--- config.mk ---
export PLATFORM = asap7
export DESIGN_NAME = ws2812_rx
export DESIGN_NICKNAME = d
export VERILOG_FILES = /design/src/rtl/ws2812_pkg.sv /design/src/rtl/ws2812_edge_sync.sv /design/src/rtl/ws2812_rx.sv
export SDC_FILE = /design/constraint.sdc
export NUM_CORES = 1
export LEC_CHECK = 0
export ABC_AREA = 1
export BUFFER_PORTS_ARGS = -buffer_cell BUFx2_ASAP7_75t_R
export CORE_MARGIN = 1
export CORE_UTILIZATION = 30
export CORNER = TC
export CTS_BUF_LIST = BUFx8_ASAP7_75t_R
export DETAILED_ROUTE_END_ITERATION = 16
export PLACE_DENSITY = 0.55
export SETUP_SLACK_MARGIN = 5.0
export SKIP_CTS_REPAIR_TIMING = 1
export SLEW_MARGIN = 15
export SYNTH_ARGS = -nofsm -noshare
export SYNTH_HDL_FRONTEND = slang
export SYNTH_SLANG_ARGS = --single-unit
--- constraint.sdc ---
# times in ps, capacitances in fF
create_clock -name CLK -period 920 [get_ports CLK]
set_clock_uncertainty 15 [all_clocks]
set_input_delay 184 -clock CLK [delete_from_list [all_inputs] [get_ports CLK]]
set_output_delay 184 -clock CLK [all_outputs]
set_load 2 [all_outputs]
--- src/rtl/ws2812_pkg.sv ---
// Shared WS2812 protocol definitions: bit timings, FSM encodings, GRB field layout.
// The ns-to-cycle helper lets each side derive its thresholds from its own clock.
package ws2812_pkg;

    localparam int T0H_NS      = 400;
    localparam int T1H_NS      = 800;
    localparam int PERIOD_NS   = 1250;
    localparam int LATCH_NS    = 50_000;
    localparam int MAX_HIGH_NS = 1500;

    // Decision point between a short (0) and a long (1) high pulse.
    localparam int THRESH_NS   = (T0H_NS + T1H_NS) / 2;

    typedef enum logic [1:0] {
        ST_IDLE = 2'd0,
        ST_HIGH = 2'd1,
        ST_LOW  = 2'd2,
        ST_ERR  = 2'd3
    } rx_state_e;

    typedef struct packed {
        logic [7:0] g;
        logic [7:0] r;
        logic [7:0] b;
    } grb_t;

    function automatic int ns_to_cyc(input longint clk_hz, input longint ns);
        return int'((clk_hz * ns) / 64'sd1_000_000_000);
    endfunction

endpackage

--- src/rtl/ws2812_edge_sync.sv ---
// Two-flop synchroniser for the asynchronous serial line, plus registered
// rise/fall pulses that are cycle-aligned with the delayed level output.
module ws2812_edge_sync (
    input  logic clk,
    input  logic rst,
    input  logic din,
    output logic lvl,
    output logic rise,
    output logic fall
);

    logic s1;
    logic s2;

    // Flops reset high so a line already high out of reset yields no rising edge.
    always_ff @(posedge clk or posedge rst) begin
        if (rst) begin
            s1   <= 1'b1;
            s2   <= 1'b1;
            lvl  <= 1'b1;
            rise <= 1'b0;
            fall <= 1'b0;
        end else begin
            s1   <= din;
            s2   <= s1;
            lvl  <= s2;
            rise <= s2 & ~lvl;
            fall <= ~s2 & lvl;
        end
    end

endmodule

--- src/rtl/ws2812_rx.sv ---
// WS2812 receiver: measures high-pulse widths, assembles MSB-first GRB pixels,
// and reports latch gaps (frame ends) and protocol errors.
module ws2812_rx
    import ws2812_pkg::*;
#(
    parameter int MAIN_CLK   = 12_000_000,
    parameter int MAX_PIXELS = 255
) (
    input  logic        CLK,
    input  logic        RST,
    input  logic        WS2812_DIN,
    output logic [23:0] PIXEL,
    output logic        PIXEL_VALID,
    output logic [7:0]  PIXEL_INDEX,
    output logic        FRAME_END,
    output logic [7:0]  FRAME_PIXELS,
    output logic        ERROR
);

    localparam int HIGH_THRESH = ns_to_cyc(MAIN_CLK, THRESH_NS);
    localparam int MAX_HIGH    = ns_to_cyc(MAIN_CLK, MAX_HIGH_NS);
    localparam int RESET_CYC   = ns_to_cyc(MAIN_CLK, LATCH_NS);
    localparam int CNT_W       = $clog2(RESET_CYC + 1);

    localparam logic [CNT_W-1:0] CNT_ONE  = CNT_W'(1);
    localparam logic [CNT_W-1:0] TH_LIM   = CNT_W'(HIGH_THRESH);
    localparam logic [CNT_W-1:0] HI_LIM   = CNT_W'(MAX_HIGH - 1);
    localparam logic [CNT_W-1:0] LO_LIM   = CNT_W'(RESET_CYC - 1);
    localparam logic [7:0]       PIX_MAX  = 8'(MAX_PIXELS);

    logic            lvl;
    logic            rise;
    logic            fall;
    rx_state_e       state_q;
    rx_state_e       state_d;
    logic [CNT_W-1:0] cnt_q;
    grb_t            shift_q;
    logic [4:0]      bit_cnt_q;
    logic [7:0]      pix_cnt_q;

    logic take_bit;
    logic new_bit;
    logic pix_done;
    logic hi_over;
    logic frame_done;
    logic err_done;

    ws2812_edge_sync u_sync (
        .clk  (CLK),
        .rst  (RST),
        .din  (WS2812_DIN),
        .lvl  (lvl),
        .rise (rise),
        .fall (fall)
    );

    always_ff @(posedge CLK or posedge RST) begin
        if (RST) state_q <= ST_IDLE;
        else     state_q <= state_d;
    end

    always_comb begin
        state_d = state_q;
        unique case (state_q)
            ST_IDLE: if (rise) state_d = ST_HIGH;
            ST_HIGH: begin
                if (hi_over)   state_d = ST_ERR;
                else if (fall) state_d = ST_LOW;
            end
            ST_LOW: begin
                if (rise)            state_d = ST_HIGH;
                else if (frame_done) state_d = ST_IDLE;
            end
            ST_ERR: if (err_done) state_d = ST_IDLE;
            default: state_d = ST_IDLE;
        endcase
    end

    // The counter is loaded with 1 on each edge so it counts the sample that
    // carried the edge; at a falling edge it therefore holds the full high width.
    always_comb begin
        take_bit   = (state_q == ST_HIGH) && fall;
        new_bit    = (cnt_q >= TH_LIM);
        pix_done   = take_bit && (bit_cnt_q == 5'd23);
        hi_over    = (state_q == ST_HIGH) && lvl && (cnt_q == HI_LIM);
        frame_done = (state_q == ST_LOW) && !lvl && (cnt_q == LO_LIM);
        err_done   = (state_q == ST_ERR) && !lvl && (cnt_q == LO_LIM);
    end

    always_ff @(posedge CLK or posedge RST) begin
        if (RST) begin
            cnt_q        <= '0;
            shift_q      <= '0;
            bit_cnt_q    <= '0;
            pix_cnt_q    <= '0;
            PIXEL        <= '0;
            PIXEL_VALID  <= 1'b0;
            PIXEL_INDEX  <= '0;
            FRAME_END    <= 1'b0;
            FRAME_PIXELS <= '0;
            ERROR        <= 1'b0;
        end else begin
            unique case (state_q)
                ST_IDLE: cnt_q <= rise ? CNT_ONE : '0;
                ST_HIGH: begin
                    if (fall)         cnt_q <= CNT_ONE;
                    else if (hi_over) cnt_q <= '0;
                    else              cnt_q <= cnt_q + CNT_ONE;
                end
                ST_LOW: begin
                    if (rise)            cnt_q <= CNT_ONE;
                    else if (frame_done) cnt_q <= '0;
                    else                 cnt_q <= cnt_q + CNT_ONE;
                end
                ST_ERR: begin
                    if (lvl || err_done) cnt_q <= '0;
                    else                 cnt_q <= cnt_q + CNT_ONE;
                end
                default: cnt_q <= '0;
            endcase

            if (take_bit) begin
                shift_q   <= {shift_q[22:0], new_bit};
                bit_cnt_q <= pix_done ? 5'd0 : bit_cnt_q + 5'd1;
            end else if (hi_over || frame_done || err_done) begin
                bit_cnt_q <= '0;
            end

            // An aborted frame (error recovery) restarts pixel numbering too.
            if (frame_done || err_done)
                pix_cnt_q <= '0;
            else if (pix_done && (pix_cnt_q != PIX_MAX))
                pix_cnt_q <= pix_cnt_q + 8'd1;

            PIXEL_VALID <= pix_done;
            if (pix_done) begin
                PIXEL       <= {shift_q[22:0], new_bit};
                PIXEL_INDEX <= pix_cnt_q;
            end

            FRAME_END <= frame_done;
            if (frame_done)
                FRAME_PIXELS <= pix_cnt_q;

            ERROR <= hi_over || (frame_done && (bit_cnt_q != 5'd0));
        end
    end

endmodule
==> results of run 1 <==
[stage by stage]
stage          setup WS (ps)  cells  instance area [um^2]  hold slack (ps)
2_1_floorplan            351    573                  73.1             31.6
3_3_place_gp             347    712                  78.2             32.6
5_1_grt                  303    728                  81.0             32.8
3_5_place_dp             338    712                  78.2             32.7
6_report                 331    728                  81.0             31.8
4_1_cts                  338    728                  81.0             32.1
[power groups by stage]
stage	Combinational, mW	Sequential [mW]	Clock [mW]
finish	0.0522	0.0866	0.0889
global route	0.0554	0.0871	0.0944
floorplan	0.0506	0.0864	0
CTS	0.0523	0.0867	0.0908
detailed placement	0.0522	0.0888	0
global placement	0.0517	0.0887	0
[worst max path at each step]
stage | depth (start not counted) | end
final | 10 | pix_cnt_q[2]$_DFFE_PP0P_
after global routing | 10 | pix_cnt_q[2]$_DFFE_PP0P_
after CTS | 10 | pix_cnt_q[2]$_DFFE_PP0P_
after detailed placement | 10 | pix_cnt_q[5]$_DFFE_PP0P_
after global placement | 10 | pix_cnt_q[5]$_DFFE_PP0P_
after floorplan | 1 | u_sync.lvl$_DFF_PP1_
[cells in the mapped netlist]
cell type | number | area (um^2)
BUFx6f | 2 | 0.292
NAND2x2 | 3 | 0.437
BUFx3 | 4 | 0.350
XNOR2x2 | 1 | 0.160
NOR2x2 | 3 | 0.437
DFFASRHQNx1 | 96 | 36.4
OAI22x1 | 1 | 0.146
AND3x1 | 5 | 0.437
AO21x1 | 67 | 5.86
AO32x1 | 1 | 0.117
AND2x4 | 1 | 0.146
NAND2x1 | 25 | 2.19
OAI21x1 | 20 | 2.33
NOR3x1 | 13 | 2.08
NOR2x1 | 89 | 7.79
TIEHIx1 | 1 | 0.0437
AND4x1 | 1 | 0.102
OR3x1 | 2 | 0.175
AOI21x1 | 8 | 0.933
NAND3x1 | 7 | 1.12
XOR2x2 | 6 | 0.962
OR4x1 | 1 | 0.102
OA21x2 | 2 | 0.204
BUFx2 | 10 | 0.729
INVx1 | 96 | 4.20
BUFx4f | 2 | 0.233
AND2x2 | 7 | 0.612
INVx2 | 1 | 0.0583
INVx4 | 1 | 0.0875
INVx5 | 1 | 0.102
OR2x2 | 1 | 0.0875
[cell families after synthesis]
group / Yosys count / share of synthesized area
flops: 96 / 0.528
buf+inv: 117 / 0.0878
compound gates: 99 / 0.139
other cells: 1 / 0.000635
xor+xnor: 7 / 0.0163
simple gates: 158 / 0.228
[state kept, by name, indices dropped and copies added (netlist names), 2 cells and up]
signal,count
FRAME_PIXELS,8
PIXEL,24
PIXEL_INDEX,8
bit_cnt_q,5
cnt_q,10
pix_cnt_q,8
shift_q,23
state_q,2
[cell usage in the layout (no fill, tap or decap), drive strengths merged]
master	instances
INV	102
DFFASRHQN	96
TIEHI	96
NOR2	92
AO21	67
BUF	58
NAND2	28
OAI21	20
NOR3	13
AOI21	8
AND2	8
NAND3	7
XOR2	6
AND3	5
OA21	2
OR3	2
CKINVDC	2
OR2	1
OR4	1
OAI22	1
AND4	1
XNOR2	1
AO32	1
[worst max-delay path: stages, from the launching register on]
cell and delay [ps]:
DFFASRHQNx1 82, INVx2 22, NOR2x2 23, NAND2x2 66, INVx4 39, AND3x1 101, BUFx3 81, INVx5 37
AOI21x1 43, AOI21x1 21, NOR2x2 12
[routing by layer]
layer	part of all wire	up-vias	global-route usage
M1	-	1626	-
M4	0.053	35	0.0135
M3	0.48	119	0.0931
M5	0.024	0	0.0159
M6	0	0	0
M2	0.44	2276	0.114
M7	0	-	0
[layout make-up]
| type | instances | area, um^2 | share of cell area |
|---|---|---|---|
| timing repair buffer | 47 | 3.46 | 0.0427 |
| tap | 110 | 3.21 | 0.0396 |
| clock buffer | 11 | 1.92 | 0.0238 |
| inverter | 99 | 4.48 | 0.0553 |
| clock inverter | 5 | 0.875 | 0.0108 |
| tie | 96 | 4.20 | 0.0519 |
| sequential | 96 | 36.4 | 0.449 |
| multi-input combinational | 264 | 26.4 | 0.326 |
==> metrics.md, run 1 <==
| Metric | Value |
|---|---|
| Status | finished clean |
| Origin of the worst setup path | state_q[1]$_DFFE_PP0P_ |
| CTS Root Cell | BUFx8 |
| Die W | 17.2 um |
| Critical path class | reg -> reg |
| Critical Path RT | 943 ps |
| Reg2reg setup slack | 331 ps |
| Final WL | 1.13 mm |
| Htree depth | 3 |
| Final Cycle Share | 0.641 |
| Clock share of power | 0.390 |
| Worst min-delay path category | reg -> reg |
| Post-synthesis register bit count | between 90 and 100 |
| Fill count | 1109 |
| Vias/cell | 5.57 |
| Slew @ Worst Pin | 209 ps |
| Unrepaired setup endpoints after global routing | false |
| Power Total | 228 uW |
| Hpwl dp | 810 um |
| Final net count | 616 |
| Routed length on M2 | 498 um |
| Crit end category | flip-flop |
| Worst R2R End | pix_cnt_q[2]$_DFFE_PP0P_ |
| Clock Latency Late Sink | 56 ps |
| WP data arrival | 612 ps |
| First-pass GRT wire length | 1.88 mm |
| Max-cap viol count | 0 |
| Post-synthesis cell type count | 31 |
| Sw power | 89.3 uW |
| Share of post-route cells with drive strength above 1 | 0.147 |
| Post-layout util | 0.361 |
| Synth Cell Area | 68.9 um^2 |
| Max Buffers Root-to-Sink | 2 |
| Diode count | 0 |
| Worst hold path stage count | 1 |
| Minimum clock period | 589 ps |
| Core area | 225 um^2 |
| Die Area | 294 um^2 |
| Worst Setup Start Kind | flip-flop |
| Worst-path clk slew | 19 ps |
| CTS tree | done |
| Leakage power | 54.6 nW |
| Ports | 46 |
| Max-slew violations | 0 |
| Wire length per cell after detailed routing | 1.55 um |
| Max Freq | 1700 MHz |
| Die height | 17.2 um |
| Power Density | ~2800 nW/um^2 |
| Synth Warn # | 1 |
| Normalized max-slew margin | 0.347 |
| Combinational share of power | 0.229 |
| Average instance area after synthesis | 0.144 um^2 |
| Hold Path End | u_sync.s2$_DFF_PP1_ |
| Pint | 138 uW |
| Switching Fraction | 0.392 |
| M4 wire length | 60 um |
| Area grow syn2layout | 17.5% |
| Drc violations | 0 |
| Sequential area share after synthesis | 0.528 |
| Setup TNS Final | 0 ps |
| Length of routed M3 wiring | between 500 and 600 um |
| Drt first pass iters | 2 |
| Congestion Overflow GR | 0 |
| Via count | slightly above 4000 |
| Initial Utilization | 0.307 |
| GP Congestion | 0.536 |
| R2R Path Start | state_q[1]$_DFFE_PP0P_ |
| Pin count of the biggest net entering global routing | 65 |
| Row count | 55 |
| Total Routing Usage GR | 0.0483 |
| Flop pwr share | 0.380 |
| Final ANT Viol Nets | 0 |
| Hold path startpoint | u_sync.s1$_DFF_PP1_ |
| Reg2Reg Depth | 10 |
| Port buffer count | 45 |
| Final Setup Violations | 0 |
| Initial DRC count | 106 |
| VDD IR max | 0.000704 V |
| CTS Sinks | 96 |
| Total clock buffers created by CTS | 9 |
| Vias in the first global route | between 3000 and 4000 |
| Critical path fanouts, max | 45 |
| Cell count after synthesis | 478 |
| Final Hold Viols | 0 |
Note: power is estimated with default switching activity, not from simulation.
==> run 2, diff against run 1 <==
- PLACE_DENSITY: 0.55 -> 0.57
- clock period: 920 -> 491 ps (I/O delays scaled with it)
==> metrics.md, run 2 (synthesized netlist as in run 1, its figures left out) <==
| Metric | Value |
|---|---|
| Routed length on M2 | slightly below 500 um |
| Die height | 17.2 um |
| Wire length per cell after detailed routing | 1.60 um |
| Worst-path clk slew | between 15 and 20 ps |
| Drt first pass iters | 6 |
| WP data arrival | roughly 380 ps |
| Total Routing Usage GR | 0.0509 |
| Max-slew violations | 0 |
| Die Area | ~300 um^2 |
| Unrepaired setup endpoints after global routing | false |
| Power Density | 5190 nW/um^2 |
| Max Freq | 2810 MHz |
| Reg2Reg Depth | 8 |
| Max-cap viol count | 0 |
| Vias in the first global route | 4048 |
| Max Buffers Root-to-Sink | 2 |
| Reg with most FFs | PIXEL |
| Most frequent cells in the layout | 97 x INVx1, 96 x DFFASRHQNx1, 96 x TIEHIx1 |
| First-pass GRT wire length | 1.99 mm |
| Leakage power | approximately 55 nW |
| Total clock buffers created by CTS | 9 |
| Slew @ Worst Pin | 176 ps |
| Htree depth | 3 |
| Status | finished clean |
| Final Cycle Share | 0.726 |
| Ports | 46 |
| Most common cell after layout, fill and taps aside | INVx1 |
| Worst min-delay path category | in -> reg |
| M4 wire length | about 70 um |
| Critical Path RT | 514 ps |
| Final WL | 1.17 mm |
| Drc violations | 0 |
| Final Setup Violations | 0 |
| Crit end category | flip-flop |
| Worst Setup Start Kind | flip-flop |
| Hpwl dp | 833 um |
| Initial DRC count | around 120 |
| Worst hold path stage count | 1 |
| CTS tree | done |
| Critical path fanouts, max | 29 |
| Minimum clock period | ~360 ps |
| Critical path class | reg -> reg |
| CTS Root Cell | BUFx8 |
| CTS Sinks | 96 |
| Dpl cells | 714 |
| Share of post-route cells with drive strength above 1 | 0.147 |
| Congestion Overflow GR | 0 |
| GP Congestion | ~0.54 |
| Final Hold Viols | 0 |
| Pin count of the biggest net entering global routing | 52 |
| Vias/cell | 5.89 |
| VDD IR max | 0.00163 V |
| Length of routed M3 wiring | approximately 570 um |
| Area grow syn2layout | 16.9% |
| Diode count | 0 |
| Largest registers | PIXEL x24, shift_q x23, cnt_q x10 |
| Via count | 4302 |
| Final net count | around 600 |
| Row count | 55 |
| Die W | between 15 and 20 um |
| Port buffer count | 45 |
| Initial Utilization | 0.307 |
| Final ANT Viol Nets | 0 |
| Largest register FFs | 24 |
| Non-filler cells, final | 730 |
| Normalized max-slew margin | 0.451 |
| Setup TNS Final | 0 ps |
| Clock Latency Late Sink | 56 ps |
| Core area | 225 um^2 |
run 2: through the flow:
stage,power [mW],utilization,area (um^2),setup slack (ps),hold slack [ps]
after global routing,0.435,0.359,80.6,120,24.0
after floorplan,0.257,-,73.1,8.14,31.6
after global placement,0.264,0.349,78.4,139,32.1
after CTS,0.422,0.359,80.6,133,25.8
final,0.418,0.359,80.6,135,27.3
after detailed placement,0.266,0.349,78.4,132,32.0
run 2: where the power goes:
group          switching (mW)  leakage (nW)  internal (mW)
clock                  0.0823          2.85         0.0741
combinational          0.0681          38.2         0.0310
sequential             0.0154          13.8          0.147
total                   0.166          54.8          0.252
run 2: worst paths after layout:
| check | start | to | slack [ps] |
|---|---|---|---|
| worst max-delay path | state_q[1]$_DFFE_PP0P_ | PIXEL_INDEX[0]$_DFFE_PP0P_ | 135 |
| worst min-delay path | WS2812_DIN | u_sync.s1$_DFF_PP1_ | 27 |
| worst max register to register | state_q[1]$_DFFE_PP0P_ | PIXEL_INDEX[0]$_DFFE_PP0P_ | 135 |
| worst min register to register | u_sync.s1$_DFF_PP1_ | u_sync.s2$_DFF_PP1_ | 31 |
| max in group asynchronous | RST | shift_q[17]$_DFFE_PP0P_ | 283 |
| min in group asynchronous | RST | u_sync.rise$_DFF_PP0_ | 60 |
run 2: layout make-up:
type / count / area [um^2]
multi-input combinational: 264 / 26.4
clock inverter: 6 / 0.437
tap: 110 / 3.21
tie: 96 / 4.20
clock buffer: 10 / 1.75
sequential: 96 / 36.4
timing repair buffer: 49 / 3.69
fill: 1091 / 144
inverter: 99 / 4.48
run 2: critical path, cell delays in order (launching register included):
cell and delay (ps):
DFFASRHQNx1 84, INVx2 25, NOR2x2 22, NAND2x2 22
INVx4 15, AND3x1 39, BUFx3 55, NAND2x1 32
OA21x2 26
run 2: metal layers:
layer | GRT usage | part of all wire
M2 | 0.118 | 0.42
M7 | 0 | 0
M4 | 0.0147 | 0.060
M5 | 0.0201 | 0.035
M3 | 0.0977 | 0.49
M6 | 0 | 0
==> run 3, diff against run 2 <==
- ABC_AREA: 1 -> 0
- PLACE_DENSITY: 0.57 -> 0.55
- clock period: 491 -> 365 ps (I/O delays scaled with it)
==> metrics.md, run 3 <==
| Metric | Value |
|---|---|
| Ports | 46 |
| Total Routing Usage GR | 0.0506 |
| Cell count after synthesis | about 420 |
| Unrepaired setup endpoints after global routing | false |
| Average instance area after synthesis | 0.156 um^2 |
| Htree depth | 3 |
| Max Freq | 3070 MHz |
| Core area | between 200 and 250 um^2 |
| WP data arrival | around 350 ps |
| Post-synthesis register bit count | 96 |
| Status | finished clean |
| Initial DRC count | between 100 and 150 |
| Main synth FF type | DFFASRHQNx1 |
| Die height | about 17 um |
| Drt first pass iters | 3 |
| Final net count | between 500 and 600 |
| Setup TNS Final | 0 ps |
| Area leader, netlist | DFFASRHQNx1 |
| Largest register FFs | 24 |
| Die Area | 279 um^2 |
| Reg with most FFs | PIXEL |
| Area grow syn2layout | 20.2% |
| Critical path class | reg -> reg |
| Final Setup Violations | 0 |
| Post-synth ARST share | 1.00 |
| Count leader, synth | DFFASRHQNx1 |
| Reg2reg setup slack | 40 ps |
| Final Cycle Share | 0.892 |
| Yosys top cell area share | 0.561 |
| Synth Warn # | 1 |
| Crit end category | flip-flop |
| Dpl cells | 667 |
| Largest registers | PIXEL x24, shift_q x23, cnt_q x10 |
| Leakage power | 61.1 nW |
| Vias in the first global route | 3866 |
| Final Hold Viols | 0 |
| Via count | approximately 4000 |
| Power Total | 591 uW |
| VDD IR max | 0.00292 V |
| Wire length per cell after detailed routing | 1.61 um |
| CTS Sinks | 96 |
| Worst-path clk slew | 18 ps |
| Max-cap viol count | 0 |
| GP Congestion | 0.526 |
| Most frequent cells in the layout | 96 x DFFASRHQNx1, 96 x TIEHIx1, 66 x INVx1 |
| Synth Cell Area | ~65 um^2 |
| Die W | 16.7 um |
| Critical Path RT | 387 ps |
| Diode count | 0 |
| Minimum clock period | 325 ps |
| Final WL | 1.10 mm |
| Post-synth top cells | 96 x DFFASRHQNx1, 63 x INVx1, 51 x NAND2x1, 43 x OA21x2, 33 x AND2x2 |
| Synth area leaders | DFFASRHQNx1 56%, NAND2x1 6.9%, OA21x2 6.8% |
| Critical path fanouts, max | 26 |
| Slew @ Worst Pin | 156 ps |
| CTS tree | done |
| Row count | 54 |
| Hpwl dp | 803 um |
| Pin count of the biggest net entering global routing | between 40 and 50 |
| Initial Utilization | 0.304 |
| Worst hold margin | about 4.3 ps |
| Max Buffers Root-to-Sink | 2 |
| Normalized max-slew margin | 0.511 |
| Dpl cell area | 75.9 um^2 |
| Post-synthesis cell type count | 35 |
| Share of post-route cells with drive strength above 1 | 0.296 |
| Congestion Overflow GR | 0 |
| CTS Root Cell | BUFx8 |
| Port buffer count | between 40 and 50 |
| Max-slew violations | 0 |
| Total clock buffers created by CTS | 9 |
| Power Density | 7580 nW/um^2 |
| Worst Setup Start Kind | flip-flop |
| Worst min-delay path category | in -> reg |
| Sequential area share after synthesis | 0.561 |
| Clock Latency Late Sink | 55 ps |
| Drc violations | 0 |
| First-pass GRT wire length | around 1.9 mm |
| Fin area | just under 80 um^2 |
| Vias/cell | 5.90 |
| Final ANT Viol Nets | 0 |
| Non-filler cells, final | 683 |
## run 3: cell count changes in the layout (fill, tap and decap cells not counted), sizes merged, moves of 8 or more
cell / before / now
AOI21: 8 / 29
AO21: 67 / 5
OA21: 2 / 43
NOR3: 13 / 1
BUF: 59 / 74
AND3: 5 / 13
INV: 105 / 71
OR3: 2 / 13
OAI21: 20 / 9
AND2: 8 / 35
NAND2: 28 / 51
NOR2: 92 / 4
## run 3: cells by family after synthesis
family | after synthesis | share of synthesized area
other cells | 1 | 0.000674
compound gates | 93 | 0.160
buf+inv | 82 | 0.0681
xor+xnor | 4 | 0.00989
simple gates | 141 | 0.201
flops | 96 | 0.561
## run 3: report_power, final
group / internal [mW] / switching (mW)
clock network: 0.0977 / 0.103
registers: 0.276 / 0.0498
logic: 0.0291 / 0.0352
total: 0.402 / 0.188
## run 3: path summary, 6_finish.rpt
check | start | endpoint | depth (start not counted)
min in group asynchronous | RST | PIXEL[0]$_DFFE_PP0P_ | 2
max in group asynchronous | RST | state_q[0]$_DFFE_PP0P_ | 3
hold / removal | WS2812_DIN | u_sync.s1$_DFF_PP1_ | 1
hold reg to reg | u_sync.s1$_DFF_PP1_ | u_sync.s2$_DFF_PP1_ | 1
setup / recovery | bit_cnt_q[1]$_DFFE_PP0P_ | PIXEL[20]$_DFFE_PP0P_ | 7
setup reg to reg | bit_cnt_q[1]$_DFFE_PP0P_ | PIXEL[20]$_DFFE_PP0P_ | 7
## run 3: layout make-up
cell class	count	area (um^2)
fillers	1058	135
flip-flops and latches	96	36.4
multi-input cells	238	24.0
repair buffers	64	5.23
tie cells	96	4.20
well taps	108	3.15
inverters	65	2.90
clock buffers	10	1.75
clock inverters	6	0.350
## run 3: metrics by stage
step	util	setup slack, ps
floorplan	-	28.4
global placement	0.356	48.3
detailed placement	0.356	46.2
CTS	0.365	42.8
global route	0.365	25.6
finish	0.365	39.5
## run 3: routing by layer
| metal | vias up | global-route usage | wire length (um) |
|---|---|---|---|
| M1 | 1556 | - | - |
| M2 | 2305 | 0.116 | 464 |
| M3 | 133 | 0.0973 | 530 |
| M4 | 38 | 0.0156 | 67 |
| M5 | 0 | 0.0197 | 38 |
| M6 | 0 | 0 | 0 |
| M7 | - | 0 | 0 |
## run 3: worst max-delay path: stages (launching register included)
cell and delay, ps:
DFFASRHQNx1 73, OR3x1 39, NOR2x1 28, NAND2x1 26, INVx2 32, BUFx6f 41, NAND2x1 17, OA21x2 24
